### config.mk
export PLATFORM = ihp-sg13g2
export DESIGN_NAME = pe_dispatcher
export DESIGN_NICKNAME = d
export VERILOG_FILES = /design/src/rtl/pe_dispatcher_pkg.sv /design/src/rtl/pe_dispatcher_win_index_counter.sv /design/src/rtl/pe_dispatcher.sv
export SDC_FILE = /design/constraint.sdc
export NUM_CORES = 1
export LEC_CHECK = 0
export ABC_AREA = 1
export BUFFER_PORTS_ARGS = -buffer_cell sg13g2_buf_4
export CAP_MARGIN = 30
export CORE_MARGIN = 20
export CORE_UTILIZATION = 55
export CTS_CLUSTER_DIAMETER = 60
export DETAILED_ROUTE_END_ITERATION = 12
export MAX_ROUTING_LAYER = Metal4
export PLACE_DENSITY = 0.81
export SLEW_MARGIN = 10
export SYNTH_ARGS = -nofsm -noshare
export SYNTH_HDL_FRONTEND = slang
export SYNTH_SLANG_ARGS = --single-unit
### constraint.sdc
create_clock -name clk -period 3.4 [get_ports clk]
set_clock_uncertainty 0.05 [all_clocks]
set_input_delay 0.34 -clock clk [delete_from_list [all_inputs] [get_ports clk]]
set_output_delay 0.34 -clock clk [all_outputs]
set_load 0.005 [all_outputs]
### src/rtl/pe_dispatcher_pkg.sv
// pe_dispatcher_pkg: shared state encoding and window geometry helpers for PE dispatch.
package pe_dispatcher_pkg;

    typedef enum logic [2:0] {
        IDLE  = 3'd0,
        ISSUE = 3'd1,
        ARM   = 3'd2,
        WAIT  = 3'd3,
        WRITE = 3'd4
    } disp_state_e;

    function automatic int out_dim(input int img, input int k);
        return img - k + 1;
    endfunction

    function automatic int n_win(input int rows, input int cols, input int k);
        return out_dim(rows, k) * out_dim(cols, k);
    endfunction

    // Cycles a matching PE holds done low after a start: one clear plus K*K calc cycles.
    function automatic int pe_busy_cycles(input int k);
        return k * k + 1;
    endfunction

endpackage

### src/rtl/pe_dispatcher_win_index_counter.sv
// pe_dispatcher_win_index_counter: row-major 2-D window origin counter with clear, advance and last flag.
module pe_dispatcher_win_index_counter #(
    parameter int ROWS = 3,
    parameter int COLS = 3
) (
    input  logic        clk,
    input  logic        rst,
    input  logic        clr_i,
    input  logic        adv_i,
    output logic [31:0] row_o,
    output logic [31:0] col_o,
    output logic        last_o
);
    logic [31:0] row_q, row_d, col_q, col_d;
    logic        col_wrap;

    always_comb begin
        col_wrap = col_q == 32'(COLS - 1);
        last_o   = col_wrap && row_q == 32'(ROWS - 1);
        col_d    = clr_i ? '0 : adv_i ? (col_wrap ? '0 : col_q + 32'd1) : col_q;
        row_d    = clr_i ? '0 : (adv_i && col_wrap) ? row_q + 32'd1 : row_q;
    end

    always_ff @(posedge clk or posedge rst) begin
        if (rst) begin
            row_q <= '0;
            col_q <= '0;
        end else begin
            row_q <= row_d;
            col_q <= col_d;
        end
    end

    assign row_o = row_q;
    assign col_o = col_q;
endmodule

### src/rtl/pe_dispatcher.sv
// pe_dispatcher: walks every kernel-window origin, runs one PE start/done handshake per window
// and strobes the result into the output buffer at the linear output address.
module pe_dispatcher
    import pe_dispatcher_pkg::*;
#(
    parameter int IMG_ROWS    = 6,
    parameter int IMG_COLS    = 6,
    parameter int KERNEL_SIZE = 4,
    parameter int ADDR_W      = 16
) (
    input  logic              clk,
    input  logic              rst,
    input  logic              go,
    input  logic              pe_done,
    output logic              pe_start,
    output logic [31:0]       win_row,
    output logic [31:0]       win_col,
    output logic              wr_en,
    output logic [ADDR_W-1:0] wr_addr,
    output logic              busy,
    output logic              finished
);
    localparam int OUT_ROWS = out_dim(IMG_ROWS, KERNEL_SIZE);
    localparam int OUT_COLS = out_dim(IMG_COLS, KERNEL_SIZE);

    disp_state_e state_q, state_d;
    logic        finished_q, finished_d;
    logic        clr, adv, last;

    pe_dispatcher_win_index_counter #(
        .ROWS(OUT_ROWS),
        .COLS(OUT_COLS)
    ) u_idx (
        .clk   (clk),
        .rst   (rst),
        .clr_i (clr),
        .adv_i (adv),
        .row_o (win_row),
        .col_o (win_col),
        .last_o(last)
    );

    // ARM exists because done is already high when the PE is idle; only a fall then rise means completion.
    always_comb begin
        state_d    = state_q;
        finished_d = finished_q;
        clr        = 1'b0;
        adv        = 1'b0;
        case (state_q)
            IDLE:  if (go) begin
                state_d    = ISSUE;
                finished_d = 1'b0;
                clr        = 1'b1;
            end
            ISSUE: state_d = ARM;
            ARM:   if (!pe_done) state_d = WAIT;
            WAIT:  if (pe_done) state_d = WRITE;
            WRITE: if (last) begin
                state_d    = IDLE;
                finished_d = 1'b1;
            end else begin
                state_d = ISSUE;
                adv     = 1'b1;
            end
            default: state_d = IDLE;
        endcase
    end

    always_ff @(posedge clk or posedge rst) begin
        if (rst) begin
            state_q    <= IDLE;
            finished_q <= 1'b0;
        end else begin
            state_q    <= state_d;
            finished_q <= finished_d;
        end
    end

    assign pe_start = state_q == ISSUE;
    assign wr_en    = state_q == WRITE;
    assign busy     = state_q != IDLE;
    assign finished = finished_q;
    assign wr_addr  = ADDR_W'(win_row * 32'(OUT_COLS) + win_col);
endmodule
==> impl_metrics.tcl, run 1 <==
set metrics [dict create \
    syn_area_um2 8160 \
    antenna_left 0 \
    fin_crit_sh_pct 86.6 \
    worstPathArrival_ps 2550 \
    cts-root-buf "buf_4" \
    fillCellCount 717 \
    num_vias 4569 \
    hold_path.class "in2async" \
    violations "max-fanout violations" \
    die-area_um2 26200 \
    fin_crit_ps 2940 \
    clockBufferDepth 2 \
    fin_nets 749 \
    critical_path_class "reg2out" \
    synth_warnings 1 \
    ctsHoldBuffers 0 \
    post-dp-hpwl_um 14500 \
    syn_inst 632 \
    wl_per_cell_um 23.8 \
    p_per_area_nw_per_um2 322 \
    clock.fmax_ghz 0.340 \
    drv_fanout 1 \
    report.final.slew_viol_count 0 \
    gp_congestion 0.645 \
    vdd_drop_max_v 0.00561 \
    numCtsBuffers 17 \
    finalSetupViolCount 0 \
    endpoint_kind "primary output" \
    syn_area_per_cell_um2 12.9 \
    first_iter_violations 289 \
    clk_pin_slew_ps 30 \
    grt_pass1_wl_um 28500 \
    h-tree-depth 4 \
    initial_core_util_pct 57.3 \
    ys_ff_latch 68 \
    cts_sinks 68 \
    totalWireLength_um 17900 \
    die_w_um 162 \
    postCtsSetupRepairBufs 0 \
    power_mw 3.18 \
    num_rows 31 \
    r2r_setup_slack_ps 720 \
    coreArea_um2 14200 \
    leakage_nw 332 \
    tritoncts "built" \
    layout_common_cells "inv_1 (105), nand2_1 (104), buf_4 (88), nor2_1 (72), dfrbpq_1 (68)" \
    setup-tns-final_ps 0 \
    dr.pass1.iters 4 \
    synth.yosys.seq_area_share_pct 40.8 \
    grt_pass1_vias 4494 \
    cp-start-kind "register" \
    portBuffers 87 \
    grt_max_degree 17 \
    tap_cells 0 \
    die_h_um 162 \
    crit_path_max_fanout 8 \
    io_pins 88 \
    hold_viol_final 0 \
    areaGrowthSynthToFinish_pct 21.0 \
    hold_ws_ps 243 \
    drv_cap 0 \
    drc 0 \
    layout-drive-gt1-share_pct 16.2 \
    status "complete, but fails checks" \
    rsz0062_at_grt "false" \
    crit_required_ps 3010 \
    syn_nets 636 \
    layout_commonest_cell "inv_1" \
    ys.flop_type "dfrbpq_1" \
    ctsResizeCount 0 \
    yosysUniqueCellTypes 29 \
    clk_latency_ps 330 \
    viasPerCell 6.05 \
    grt.overflow.total 0 \
    worst_pin_slew_ps 382 \
    grt_use_total_pct 13.0 \
    antenna_found_initial 0 \
    diodes 0 \
    maxSlewHeadroom_pct 84.8 \
]
flip-flops by register name, summed over array words and instances, names as in the netlist:
name	flops
u_idx.col_o	32
u_idx.row_o	32
state_q	3
finished	1
power breakdown:
part / internal (mW) / switching, mW
Clock: 0.365 / 0.231
Sequential: 1.28 / 0.118
Combinational: 0.581 / 0.609
per-layer routing:
| layer | global-route usage [%] | routed length, um | vias up | share of wire, % |
|---|---|---|---|---|
| Metal1 | - | - | 2343 | - |
| Metal2 | 24.7 | 9730 | 2086 | 54 |
| Metal3 | 13.9 | 7540 | 140 | 42 |
| Metal4 | 0.140 | 675 | 0 | 3.8 |
| Metal5 | - | 0 | - | 0 |
critical path: stages (launching register included):
cell	delay [ps]
dfrbpq_1	190
buf_1	180
xor2_1	180
nand2_1	110
nand2_1	60
nor2_1	60
o21ai_1	140
nand2_1	80
nand2_1	60
nand2_1	60
nand2_1	60
nand2_1	80
nand3_1	70
nand3_1	110
nand2_1	80
nand3_1	110
nand2_1	100
nand2_1	70
nand2_1	50
nand3_1	90
nand2_1	70
nand2_1	60
nand2_1	40
nand2_1	50
buf_4	80
cell families (layout without fill, tap and decap cells):
group | count (synthesis) | count (layout) | synth area share (%)
buffers and inverters | 115 | 238 | 8.92
DFF | 68 | 68 | 40.8
and+or+nand+nor | 324 | 324 | 33.8
AOI/OAI and AO/OA | 90 | 90 | 10.2
xor gates and xnor gates | 35 | 35 | 6.23
layout make-up:
class / instances / area [um2] / share of cell area (%)
clock inverter: 12 / 65.3 / 0.662
clock buffer: 17 / 392 / 3.97
inverter: 95 / 524 / 5.31
sequential: 68 / 3330 / 33.7
multi-input combinational: 449 / 4100 / 41.5
timing repair buffer: 114 / 1460 / 14.8
stage by stage:
stage          cell area, um2  utilization (%)  setup WS, ps  cells
2_1_floorplan            8160                -          1100    632
3_3_place_gp             9410             66.2           951    726
3_5_place_dp             9410             66.2           765    726
4_1_cts                  9870             69.4           423    755
5_1_grt                  9870             69.4           118    755
6_report                 9870             69.4           456    755
final timing paths:
check                                startpoint  cells past startpoint              end
max in group asynchronous                   rst                      5   u_idx.col_o[6]
worst min-delay path                        rst                      2  u_idx.row_o[27]
worst max register to register   u_idx.row_o[1]                     21  u_idx.row_o[31]
worst min register to register  u_idx.col_o[31]                      1  u_idx.col_o[31]
min in group clk                u_idx.col_o[31]                      1  u_idx.col_o[31]
worst max-delay path             u_idx.row_o[0]                     24      wr_addr[14]
synthesized netlist by cell type (16+ instances only):
master,instances,area [um2]
o21ai_1,43,390
nor2_1,72,523
nor2b_1,17,154
nand2_1,104,755
nand3_1,36,327
dfrbpq_1,68,3330
nor3_1,29,263
xnor2_1,21,305
inv_1,93,506
buf_1,16,116
nor4_1,19,207
a21oi_1,38,345
(Power assumes the default switching activity.)
==> inputs of run 2 (changes only) <==
GPL_TIMING_DRIVEN = 0   (was not set)
==> impl_metrics.tcl, run 2 (synthesis gave the netlist of run 1 again) <==
set metrics [dict create \
    comb_power_share_pct 38.7 \
    ctsHoldBuffers 0 \
    leakage_nw 331 \
    io_pins 88 \
    coreArea_um2 14200 \
    postCtsSetupRepairBufs 0 \
    diodes 0 \
    maxSlewHeadroom_pct 84.4 \
    post-dp-hpwl_um 15200 \
    viasPerCell 6.10 \
    gp_congestion 0.640 \
    drv_cap 0 \
    ctsResizeCount 0 \
    tritoncts "built" \
    hold_viol_final 0 \
    clk_pin_slew_ps 30 \
    critical_path_class "reg2out" \
    grt.overflow.total 0 \
    die-area_um2 26200 \
    violations "max-fanout violations" \
    grt_use_total_pct 13.7 \
    worst_pin_slew_ps 392 \
    portBuffers 87 \
    tap_cells 0 \
    p_per_area_nw_per_um2 323 \
    dr.pass1.iters 5 \
    wl_per_cell_um 24.4 \
    layout_common_cells "inv_1 (105), nand2_1 (104), buf_4 (88), nor2_1 (72), dfrbpq_1 (68)" \
    antenna_found_initial 0 \
    clockBufferDepth 2 \
    initial_core_util_pct 57.3 \
    status "complete, but fails checks" \
    num_rows 31 \
    drv_fanout 1 \
    worstPathArrival_ps 2440 \
    fin_nets 762 \
    switching_share_pct 30.2 \
    cts_sinks 68 \
    numCtsBuffers 17 \
    clock.fmax_ghz 0.353 \
    clkPwrFrac_pct 18.7 \
    cp-start-kind "register" \
    layout_commonest_cell "inv_1" \
    vdd_drop_max_v 0.00501 \
    postPlaceCellArea_um2 9570 \
    p_int_mw 2.26 \
    die_h_um 162 \
    clk_latency_ps 330 \
    hold_path.class "reg2reg" \
    die_w_um 162 \
    fin_crit_sh_pct 83.3 \
    crit_required_ps 3010 \
    num_vias 4685 \
    report.final.slew_viol_count 0 \
    grt_pass1_vias 4551 \
    fin_crit_ps 2830 \
    finalSetupViolCount 0 \
    grt_max_degree 17 \
    h-tree-depth 4 \
    drc 0 \
    seqPwrFrac_pct 42.6 \
    antenna_left 0 \
    setup-tns-final_ps 0 \
    stdcell_area_um2 10000 \
    rsz0062_at_grt "false" \
    first_iter_violations 338 \
    crit_path_max_fanout 8 \
    areaGrowthSynthToFinish_pct 22.9 \
    layout-drive-gt1-share_pct 16.4 \
    p_sw_mw 0.975 \
    totalWireLength_um 18700 \
    grt_pass1_wl_um 29700 \
    endpoint_kind "primary output" \
    power_mw 3.23 \
    cts-root-buf "buf_4" \
]
-- run 2: metrics by stage --
step / setup WS (ps) / hold slack (ps) / instances / utilization [%]
2_1_floorplan: 1100 / 234 / 632 / -
3_3_place_gp: 795 / 244 / 719 / 66.2
3_5_place_dp: 678 / 252 / 739 / 67.2
4_1_cts: 561 / 262 / 768 / 70.4
5_1_grt: 227 / 276 / 768 / 70.4
6_report: 567 / 264 / 768 / 70.4
-- run 2: worst max-delay path, cell delays in order (launching register included) --
cell,delay (ps)
dfrbpq_1,200
buf_1,190
nand2_1,80
inv_1,50
nand3_1,140
o21ai_1,180
nand2_1,80
nand2_1,60
nand2_1,60
nand2_1,60
nand2_1,80
nand3_1,60
nand3_1,100
nand2_1,80
nand3_1,100
nand2_1,90
nand2_1,60
nand2_1,50
nand3_1,100
nand2_1,70
nand2_1,60
nand2_1,40
nand2_1,50
buf_4,80
-- run 2: routing by layer --
metal / global-route usage, % / wire, um
Metal2: 26.2 / 9840
Metal4: 0.402 / 948
Metal5: - / 0
Metal3: 14.2 / 7920
-- run 2: power groups by stage --
stage               clock network (mW)  registers (mW)  logic (mW)
floorplan                            0            1.36       0.709
global placement                     0            1.39        1.21
detailed placement                   0            1.39        1.25
CTS                              0.609            1.38        1.26
global route                     0.639            1.39        1.39
finish                           0.604            1.38        1.25
-- run 2: area by class of cell --
type                            count  area [um2]
Fill cell                         684        4210
Multi-Input combinational cell    449        4100
Sequential cell                    68        3330
Timing Repair Buffer              107        1410
Inverter                           95         524
Clock buffer                       17         392
Buffer                             20         203
Clock inverter                     12        65.3
-- run 2: path summary, 6_finish.rpt --
path | start | endpoint | slack (ps) | cells past startpoint
hold / removal | u_idx.col_o[31] | u_idx.col_o[31] | 260 | 1
hold reg to reg | u_idx.col_o[31] | u_idx.col_o[31] | 260 | 1
setup / recovery | u_idx.col_o[0] | wr_addr[14] | 570 | 23
min in group asynchronous | rst | u_idx.row_o[2] | 380 | 3
setup reg to reg | u_idx.row_o[0] | u_idx.row_o[31] | 570 | 20
max in group asynchronous | rst | u_idx.col_o[31] | 2280 | 5
==> inputs of run 3 (changes only) <==
ABC_AREA = 0   (was 1)
PLACE_DENSITY = 0.79   (was 0.81)
clock period = 2.75 ns   (was 3.4 ns; I/O delays follow)
==> impl_metrics.tcl, run 3 <==
set metrics [dict create \
    status "complete, but fails checks" \
    violations "max-fanout violations, negative setup slack" \
    finalSetupViolCount 16 \
    worst_pin_slew_ps 276 \
    viasPerCell 6.58 \
    portBuffers 87 \
    holdPathStages 3 \
    syn_area_per_cell_um2 13.1 \
    layout-drive-gt1-share_pct 19.3 \
    cts-root-buf "buf_4" \
    totalWireLength_um 28300 \
    dr_wl_metal3_um 11300 \
    ys_ff_latch 68 \
    ctsHoldBuffers 0 \
    seqPwrFrac_pct 48.8 \
    worstPathArrival_ps 3200 \
    grt_max_degree 17 \
    drv_fanout 1 \
    synth.most_common_cell "nor2_1" \
    tritoncts "built" \
    coreArea_um2 17300 \
    yosysTopAreaCell "dfrbpq_1" \
    fillCellCount 703 \
    endpoint_kind "primary output" \
    diodes 0 \
    h-tree-depth 4 \
    hold_path.class "in2reg" \
    topRoutingLayerUsed "Metal4" \
    crit_required_ps 2420 \
    wl_metal2_um 14000 \
    syn_nets 767 \
    clkPwrFrac_pct 24.9 \
    power_mw 3.05 \
    comb_power_share_pct 26.3 \
    dr.pass1.iters 5 \
    cts_sinks 68 \
    grt_pass1_wl_um 42400 \
    report.final.slew_viol_count 0 \
    p_sw_mw 0.777 \
    die_w_um 175 \
    drv_cap 0 \
    reg2regPathDepth 24 \
    rsz0062_at_grt "true" \
    yosysUniqueCellTypes 30 \
    layout_setup_ws_ps -778 \
    die_h_um 175 \
    grt.overflow.total 0 \
    switching_share_pct 25.5 \
    fin_nets 1034 \
    syn_inst 763 \
    fin_crit_ps 3530 \
    num_vias 6847 \
    wl_per_cell_um 27.2 \
    wl_metal4_um 2980 \
    synth_warnings 1 \
    grt_pass1_vias 6356 \
    cp-start-kind "register" \
    critical_path_class "reg2out" \
    synth.yosys.seq_area_share_pct 33.3 \
    synth_common_cells "nor2_1 (113), nand2_1 (70), dfrbpq_1 (68)" \
    vdd_drop_max_v 0.00442 \
    maxSlewHeadroom_pct 89.0 \
    syn_area_um2 9990 \
    p_int_mw 2.28 \
    ys.flop_type "dfrbpq_1" \
    synth_area_leaders "dfrbpq_1 (33%), nor2_1 (8.2%), xnor2_1 (8.1%), o21ai_1 (6.0%), nand2_1 (5.1%)" \
    drc 0 \
    p_per_area_nw_per_um2 227 \
    antenna_found_initial 0 \
    hold_viol_final 0 \
    clock.fmax_ghz 0.283 \
    gp_congestion 0.673 \
    num_rows 34 \
    first_iter_violations 650 \
    post-dp-hpwl_um 18600 \
    initial_core_util_pct 57.9 \
    clk_latency_ps 340 \
    antenna_left 0 \
    clk_pin_slew_ps 30 \
    io_pins 88 \
    grt_use_total_pct 16.3 \
    finish.utilization_pct 77.7 \
    areaGrowthSynthToFinish_pct 34.4 \
    clockBufferDepth 2 \
    tap_cells 0 \
    fin_crit_sh_pct 128 \
    layout_common_cells "buf_1 (180), nor2_1 (107), buf_4 (91), o21ai_1 (66), nand2_1 (65)" \
    layout_commonest_cell "buf_1" \
    synth_top_cell_area_share_pct 33.3 \
    leakage_nw 356 \
    die-area_um2 30600 \
    numCtsBuffers 17 \
    crit_path_max_fanout 8 \
]
-- run 3: power groups by stage --
stage          registers [mW]  clock network (mW)  logic [mW]
6_report                 1.49               0.760       0.803
5_1_grt                  1.50               0.808       0.860
4_1_cts                  1.49               0.758       0.722
3_5_place_dp             1.49                   0       0.630
3_3_place_gp             1.49                   0       0.575
2_1_floorplan            1.48                   0       0.343
-- run 3: layer usage --
layer   track usage [%]  vias to the layer above
Metal2             31.5                     3170
Metal1                -                     3186
Metal4            0.870                        0
Metal3             16.6                      491
Metal5                -                        -
-- run 3: cell type report --
type / instances / area, um2 / share of cell area (%)
Buffer: 56 / 543 / 4.04
Clock buffer: 17 / 392 / 2.92
Clock inverter: 12 / 65.3 / 0.486
Inverter: 35 / 192 / 1.43
Multi-Input combinational cell: 592 / 6090 / 45.3
Sequential cell: 68 / 3350 / 24.9
Timing Repair Buffer: 260 / 2800 / 20.8
-- run 3: critical path, cell delays in order (launching register included) --
cell and delay, ps:
dfrbpq_2 190, buf_8 80, buf_8 80, o21ai_1 200
a21oi_2 70, o21ai_1 150, nand3_1 140, buf_4 120
buf_1 70, a22oi_1 80, or4_1 150, buf_1 90
nand2_1 50, a221oi_1 220, a21oi_1 130, a221oi_1 170
buf_2 130, o21ai_1 70, buf_2 120, buf_1 80
o21ai_1 50, o21ai_1 70, a21oi_1 110, xnor2_1 110
buf_4 110
-- run 3: final timing paths --
kind                                      from               to  slack [ps]
worst max-delay path            u_idx.col_o[1]      wr_addr[14]        -780
worst min register to register        finished         finished         260
max in group asynchronous                  rst   u_idx.row_o[0]        1710
min in group asynchronous                  rst  u_idx.row_o[21]         320
worst max register to register  u_idx.col_o[2]  u_idx.col_o[30]        -420
worst min-delay path                   pe_done       state_q[2]          50
-- run 3: kinds of logic after synthesis --
| group | share of synthesized area, % |
|---|---|
| and+or+nand+nor | 29.2 |
| AOI/OAI and AO/OA | 15.1 |
| xor gates and xnor gates | 13.1 |
| buffers and inverters | 7.50 |
| muxes | 1.82 |
| DFF | 33.3 |
-- run 3: through the flow --
step	TNS, ps	cells	worst slack [ps]	hold WS [ps]	cell area, um2
floorplan	0	763	12.7	220	9990
finish	-5990	1040	-778	48.2	13400
global placement	-3170	850	-593	236	11300
detailed placement	-4880	901	-720	244	11600
global route	-9180	1040	-998	25.7	13400
CTS	-2550	1032	-534	35.9	13200
-- run 3: repair_timing --
action,CTS,global route
pin swaps,49,39
setup buffers,115,88
resized for setup,77,27
setup endpoints to repair,19,20
